==> src/rtl/rv_pkg.sv <==
// Shared constants for the write-back stage: data width, load funct3
// encodings, the hard-wired zero register and the arbitration winner type.
package rv_pkg;

    localparam int XLEN = 32;

    // Load funct3 encodings as they arrive from the load unit
    localparam logic [2:0] F3_LB  = 3'b000;
    localparam logic [2:0] F3_LH  = 3'b001;
    localparam logic [2:0] F3_LW  = 3'b010;
    localparam logic [2:0] F3_LBU = 3'b100;
    localparam logic [2:0] F3_LHU = 3'b101;

    // x0 is never written; results targeting it are consumed and dropped
    localparam logic [4:0] REG_X0 = 5'd0;

    // Width of the tag part of a buffered load entry (rd + funct3)
    localparam int LD_TAG_W = 5 + 3;

    // Which source owns the register-file write port this cycle
    typedef enum logic [1:0] {
        WIN_IDLE = 2'd0,
        WIN_ALU  = 2'd1,
        WIN_LD   = 2'd2
    } wb_win_e;

endpackage

==> src/rtl/wb_fifo.sv <==
// Small synchronous FIFO for buffered load responses. Head entry is visible
// combinationally on dout so the consumer can act on it in the pop cycle.
// full/empty come from the registered occupancy count only.
module wb_fifo #(
    parameter int WIDTH = 40,
    parameter int DEPTH = 2
) (
    input  logic             clk,
    input  logic             rst,
    input  logic             push,
    input  logic             pop,
    input  logic [WIDTH-1:0] din,
    output logic [WIDTH-1:0] dout,
    output logic             full,
    output logic             empty
);

    localparam int PTR_W = (DEPTH > 1) ? $clog2(DEPTH) : 1;
    localparam int CNT_W = $clog2(DEPTH + 1);

    logic [WIDTH-1:0] mem [DEPTH];
    logic [PTR_W-1:0] wr_ptr_reg, wr_ptr_next;
    logic [PTR_W-1:0] rd_ptr_reg, rd_ptr_next;
    logic [CNT_W-1:0] count_reg, count_next;
    logic             do_push;
    logic             do_pop;

    assign full    = (count_reg == CNT_W'(DEPTH));
    assign empty   = (count_reg == '0);
    assign do_push = push && !full;
    assign do_pop  = pop && !empty;
    assign dout    = mem[rd_ptr_reg];

    // Storage write; contents need no reset because count gates visibility
    always_ff @(posedge clk) begin
        if (do_push) begin
            mem[wr_ptr_reg] <= din;
        end
    end

    // Next pointers and occupancy; pointers wrap naturally (DEPTH is 2^n)
    always_comb begin
        wr_ptr_next = wr_ptr_reg;
        rd_ptr_next = rd_ptr_reg;
        count_next  = count_reg;
        if (do_push) begin
            wr_ptr_next = wr_ptr_reg + PTR_W'(1);
        end
        if (do_pop) begin
            rd_ptr_next = rd_ptr_reg + PTR_W'(1);
        end
        case ({do_push, do_pop})
            2'b10:   count_next = count_reg + CNT_W'(1);
            2'b01:   count_next = count_reg - CNT_W'(1);
            default: count_next = count_reg;
        endcase
    end

    // Pointer and count registers
    always_ff @(posedge clk or posedge rst) begin
        if (rst) begin
            wr_ptr_reg <= '0;
            rd_ptr_reg <= '0;
            count_reg  <= '0;
        end else begin
            wr_ptr_reg <= wr_ptr_next;
            rd_ptr_reg <= rd_ptr_next;
            count_reg  <= count_next;
        end
    end

endmodule

==> src/rtl/wb_arbiter.sv <==
// Write-back arbiter: sole owner of the register-file write port. ALU results
// normally win; buffered load responses take the port when the ALU is quiet or
// after STARVE_MAX consecutive losses. Loads are extended on their way out of
// the FIFO, and a per-register pending-load mask feeds the decode hazard check.
module wb_arbiter #(
    parameter int XLEN       = rv_pkg::XLEN,
    parameter int LD_DEPTH   = 2,
    parameter int STARVE_MAX = 3
) (
    input  logic            clk,
    input  logic            rst,
    input  logic            alu_valid,
    output logic            alu_ready,
    input  logic [4:0]      alu_rd,
    input  logic [XLEN-1:0] alu_data,
    input  logic            ld_valid,
    output logic            ld_ready,
    input  logic [4:0]      ld_rd,
    input  logic [2:0]      ld_funct3,
    input  logic [XLEN-1:0] ld_data,
    input  logic            iss_valid,
    input  logic [4:0]      iss_rd,
    output logic [31:0]     pend_mask,
    output logic            we3,
    output logic [4:0]      A3,
    output logic [XLEN-1:0] WD3
);

    import rv_pkg::*;

    localparam int ENT_W = LD_TAG_W + XLEN;
    localparam int SC_W  = (STARVE_MAX < 1) ? 1 : $clog2(STARVE_MAX + 1);

    // FIFO interface
    logic             fifo_push;
    logic             fifo_pop;
    logic             fifo_full;
    logic             fifo_empty;
    logic [ENT_W-1:0] fifo_din;
    logic [ENT_W-1:0] fifo_dout;

    // Decoded head entry
    logic [4:0]       head_rd;
    logic [2:0]       head_funct3;
    logic [XLEN-1:0]  head_data;
    logic [XLEN-1:0]  ld_ext;

    // Arbitration
    wb_win_e          win;
    logic             force_ld;
    logic [SC_W-1:0]  starve_cnt_reg, starve_cnt_next;

    // Output registers
    logic             we3_reg, we3_next;
    logic [4:0]       a3_reg, a3_next;
    logic [XLEN-1:0]  wd3_reg, wd3_next;

    assign fifo_din  = {ld_rd, ld_funct3, ld_data};
    assign {head_rd, head_funct3, head_data} = fifo_dout;

    // Ready depends only on registered occupancy, never on ld_valid
    assign ld_ready  = !fifo_full;
    assign fifo_push = ld_valid && ld_ready;

    assign force_ld  = !fifo_empty && (starve_cnt_reg == SC_W'(STARVE_MAX));
    assign alu_ready = !force_ld;

    wb_fifo #(
        .WIDTH (ENT_W),
        .DEPTH (LD_DEPTH)
    ) u_ld_fifo (
        .clk   (clk),
        .rst   (rst),
        .push  (fifo_push),
        .pop   (fifo_pop),
        .din   (fifo_din),
        .dout  (fifo_dout),
        .full  (fifo_full),
        .empty (fifo_empty)
    );

    // Pick one winner: ALU first (unless forced out), then the FIFO head
    always_comb begin
        win = WIN_IDLE;
        if (alu_valid && alu_ready) begin
            win = WIN_ALU;
        end else if (!fifo_empty) begin
            win = WIN_LD;
        end
    end

    assign fifo_pop = (win == WIN_LD);

    // Sign/zero-extend the head entry according to its load type
    always_comb begin
        ld_ext = head_data;
        case (head_funct3)
            F3_LB:   ld_ext = {{(XLEN-8){head_data[7]}},   head_data[7:0]};
            F3_LH:   ld_ext = {{(XLEN-16){head_data[15]}}, head_data[15:0]};
            F3_LBU:  ld_ext = {{(XLEN-8){1'b0}},           head_data[7:0]};
            F3_LHU:  ld_ext = {{(XLEN-16){1'b0}},          head_data[15:0]};
            F3_LW:   ld_ext = head_data;
            default: ld_ext = head_data;
        endcase
    end

    // Starvation counter: counts ALU wins over a waiting load, saturating
    always_comb begin
        starve_cnt_next = starve_cnt_reg;
        if (fifo_empty || fifo_pop) begin
            starve_cnt_next = '0;
        end else if ((win == WIN_ALU) && (starve_cnt_reg != SC_W'(STARVE_MAX))) begin
            starve_cnt_next = starve_cnt_reg + SC_W'(1);
        end
    end

    // Starvation counter register
    always_ff @(posedge clk or posedge rst) begin
        if (rst) begin
            starve_cnt_reg <= '0;
        end else begin
            starve_cnt_reg <= starve_cnt_next;
        end
    end

    // Next write-port values; address/data hold when nothing is written
    always_comb begin
        we3_next = 1'b0;
        a3_next  = a3_reg;
        wd3_next = wd3_reg;
        case (win)
            WIN_ALU: begin
                if (alu_rd != REG_X0) begin
                    we3_next = 1'b1;
                    a3_next  = alu_rd;
                    wd3_next = alu_data;
                end
            end
            WIN_LD: begin
                if (head_rd != REG_X0) begin
                    we3_next = 1'b1;
                    a3_next  = head_rd;
                    wd3_next = ld_ext;
                end
            end
            default: begin
                we3_next = 1'b0;
            end
        endcase
    end

    // Registered write port, one cycle after arbitration
    always_ff @(posedge clk or posedge rst) begin
        if (rst) begin
            we3_reg <= 1'b0;
            a3_reg  <= '0;
            wd3_reg <= '0;
        end else begin
            we3_reg <= we3_next;
            a3_reg  <= a3_next;
            wd3_reg <= wd3_next;
        end
    end

    assign we3 = we3_reg;
    assign A3  = a3_reg;
    assign WD3 = wd3_reg;

    // Pending-load mask: one flop per register, x0 tied low
    genvar gi;
    generate
        for (gi = 0; gi < 32; gi++) begin : g_pend
            if (gi == 0) begin : g_x0
                assign pend_mask[gi] = 1'b0;
            end else begin : g_xn
                logic pend_reg;
                logic set_hit;
                logic clr_hit;

                assign set_hit = iss_valid && (iss_rd == 5'(gi));
                assign clr_hit = fifo_pop && (head_rd == 5'(gi));

                // A new issue to the same register beats the pop of the older load
                always_ff @(posedge clk or posedge rst) begin
                    if (rst) begin
                        pend_reg <= 1'b0;
                    end else if (set_hit) begin
                        pend_reg <= 1'b1;
                    end else if (clr_hit) begin
                        pend_reg <= 1'b0;
                    end
                end

                assign pend_mask[gi] = pend_reg;
            end
        end
    endgenerate

endmodule

==> config.mk <==
export PLATFORM = asap7
export DESIGN_NAME = wb_arbiter
export DESIGN_NICKNAME = d
export VERILOG_FILES = /design/src/rtl/rv_pkg.sv /design/src/rtl/wb_fifo.sv /design/src/rtl/wb_arbiter.sv
export SDC_FILE = /design/constraint.sdc
export NUM_CORES = 1
export LEC_CHECK = 0
export BUFFER_PORTS_ARGS = -buffer_cell BUFx4_ASAP7_75t_R
export CAP_MARGIN = 20
export CORE_ASPECT_RATIO = 1.1
export CORE_MARGIN = 1
export CORE_UTILIZATION = 45
export CORNER = WC
export CTS_CLUSTER_DIAMETER = 20
export DETAILED_ROUTE_END_ITERATION = 8
export PLACE_DENSITY = 0.78
export SLEW_MARGIN = 20
export SYNTH_ARGS = -nofsm -noshare
export SYNTH_HDL_FRONTEND = slang
export SYNTH_SLANG_ARGS = --single-unit
==> constraint.sdc <==
# times in ps, capacitances in fF
create_clock -name clk -period 925 [get_ports clk]
set_clock_uncertainty 10 [all_clocks]
set_input_delay 46.25 -clock clk [delete_from_list [all_inputs] [get_ports clk]]
set_output_delay 46.25 -clock clk [all_outputs]
set_load 10 [all_outputs]
==> impl_metrics.csv <==
group,metric,value,unit
die,top_level_ports,159,
critical_path,cp-end-kind,"flop",
critical_path,crit_required,1009,ps
yosys,synth_comb_area_leader,"compound AO/OA/AOI/OAI gates",
power,p_leak,1510,nW
yosys,synth_cells,864,
place,place_congestion,0.562,
cts,cts_resized,0,
sta,setup_viol,0,
sta,slew_headroom,26.1,%
drt,vias,8599,
drt,wl,2490,µm
finish,diodes,0,
sta,hold_viol_final,0,
yosys,async_flop_share,48.4,%
global_route,grt_pass1_wl,3950,µm
critical_path,r2r_end,"WD3[4]",
cts,clk_latency,127,ps
global_route,gr-usage-all-layers,9.27,%
yosys,synthAdderAreaFrac,0,%
global_route,grt_pass1_vias,8083,
cts,cts_hold_buf,126,
sta,max_freq,1.41,GHz
finish,area_growth,26.2,%
drt,drtAntennaViolNets,0,
place,dp_cells,1138,
power,irDropWorstVdd,3.98,mV
power,finalPower,1.06,mW
yosys,synthXorXnorAreaFrac,0.823,%
finish,multi_input_area,52.8,µm²
cts,root_buffer,"BUFx4",
yosys,ys_seq_area_share,44.3,%
min_path,hp-start,"iss_rd[1]",
place,post-dp-hpwl,1800,µm
global_route,grt_max_degree,53,
critical_path,rr_worst_depth,6,
finish,nets,1250,
min_path,hold_path_class,"input port to flop",
finish,fin_cells,1298,
sta,worstMarginPinSlew,236,ps
sta,fin_crit_sh,76.5,%
drt,drt-pass1-iter-count,4,
status,outcome,"finished, final reports clean",
critical_path,critPathMaxStageDelay,157,ps
critical_path,slowest_stage,"DFFASRHQNx1",
yosys,synth_compound_area_share,23.5,%
cts,cts.sinks,155,
finish,drive_above_1_share,38.2,%
sta,slew_violations,0,
die,die_w,17.4,µm
finish,fill_cells,1263,
critical_path,r2r-start,"u_ld_fifo.rd_ptr_reg",
yosys,ys_warn_count,1,
cts,htreeDepth,4,
finish,ff_latch_area,51.8,µm²
job,maxCapViolations,0,
critical_path,worstSetupStartpoint,"u_ld_fifo.rd_ptr_reg",
cts,cts_tree,"built",
yosys,ys_types,40,
critical_path,critPathMaxFanout,45,
die,die_h,18.9,µm
critical_path,crit_arrival,791,ps
drt,via_per_inst,6.62,
finish,largest_reg_flops,80,
cts,clkSlewWorstSetupHoldPaths,23,ps
drt,drtIter0Drc,251,
cts,cts_setup_buffers,0,
drt,route.detailed.drc,0,
yosys,syn_avg_cell_area,0.135,µm²
sta,rsz0062_at_grt,"no",
sta,hold_ws,7.46,ps
drt,wl_per_cell,1.92,µm
yosys,synth-simple-area-share,20.8,%
sta,period_needed,707,ps
cts,clock_path_buffers,2,
min_path,holdPathStages,4,
die,coreArea,257,µm²
min_path,min_to,"g_pend[13].g_xn.pend_reg",
cts,numCtsBuffers,17,
critical_path,reg2reg_slack,218,ps
power,power_density,7160,mW/mm²
die,die_area,328,µm²
critical_path,worstSetupPathType,"flop to flop",
yosys,netlist_area,117,µm²
die,initial_core_util,45.5,%
global_route,gr-total-overflow,0,
die,row_count,62,
critical_path,crit_path_start_kind,"flop",
sta,finalSetupTns,0,ps
yosys,synth_ff_type,"DFFHQNx1",
yosys,ys_ff_latch,155,
critical_path,cp_cell_sequence,"INVx3 > AO21x2 > AO31x2 > AND2x4 > INVx4 > OA21x2",
finish,post-route-util,57.4,%
place,port_buffers,157,
[worst max path at each step]
stage               to  slack (ps)  depth (start not counted)
6_report        WD3[4]         218                          6
5_1_grt         WD3[4]         198                          6
4_1_cts        WD3[27]         231                          6
3_5_place_dp    WD3[4]         235                          6
3_3_place_gp   WD3[13]         238                          6
2_1_floorplan  WD3[16]         462                          7
[placed cells by master, fill, tap and decap left out, types with 2 or more instances in the layout]
master       instances
AND2x2              16
AND3x1              35
AO21x1             116
AO21x2               6
AO221x1             13
AO31x2              17
AO32x1               4
AOI21x1              9
BUFx10              17
BUFx2              135
BUFx3                2
BUFx4              158
BUFx4f               5
BUFx5                2
DFFASRHQNx1         75
DFFHQNx1            80
INVx1               98
INVx3                6
NAND2x1             41
NAND2x2              2
NAND3x1              2
NOR2x1              81
OA211x2             21
OA21x2              16
OA31x2               8
OAI21x1             27
OR2x2               25
OR3x1               48
OR4x1               16
TIEHIx1             75
XNOR2x2              5
[cell type report]
cell class / instances / share of cell area (%)
clock inverters: 5 / 0.267
well taps: 124 / 2.45
tie cells: 76 / 2.25
multi-input cells: 516 / 35.8
flip-flops and latches: 155 / 35.1
clock buffers: 25 / 3.13
repair buffers: 296 / 17.9
inverters: 101 / 3.07
[per-stage QoR]
stage | setup slack, ps | instance area, µm²
6_report | 218 | 147
5_1_grt | 198 | 147
4_1_cts | 231 | 147
3_5_place_dp | 235 | 133
3_3_place_gp | 238 | 133
2_1_floorplan | 462 | 120
[routing by layer]
layer,vias up,wire length (µm),GRT usage (%)
M1,3377,-,-
M7,-,0,0
M4,123,283,2.78
M5,0,112,3.36
M2,4535,879,20.8
M3,564,1210,18.5
M6,0,0,0
[cells in the mapped netlist, drive strengths merged (9+ instances only)]
cell         n  area share (%)
AO21       122             9.2
INV        101             3.8
BUF         90             6.6
NOR2        81             6.1
DFFHQN      80              20
DFFASRHQN   75              24
OR3         48             3.6
NAND2       43             3.3
AND3        36             2.7
OAI21       27             2.7
OR2         25             1.9
OA211       21             2.1
AND2        17             1.3
AO31        17             3.4
OA21        16             1.4
OR4         16             1.4
AO221       13             1.6
AOI21        9            0.90
[cell families after synthesis]
group | Yosys count
simple gates | 271
compound gates | 239
buf+inv | 191
flops | 155
xor+xnor | 6
other cells | 2
[critical path: cells and delay by family, from the launching register on]
| kind | cells | cell delay [ps] |
|---|---|---|
| compound gates | 3 | 241 |
| buf+inv | 2 | 182 |
| flops | 1 | 157 |
| simple gates | 1 | 67 |
[power by group]
group / leakage [nW] / internal (mW) / total (mW) / switching [mW]
Combinational: 981 / 0.238 / 0.567 / 0.328
Clock: 99.1 / 0.0813 / 0.138 / 0.0567
Sequential: 435 / 0.292 / 0.350 / 0.0575
Power figures use the tool's default switching activity.
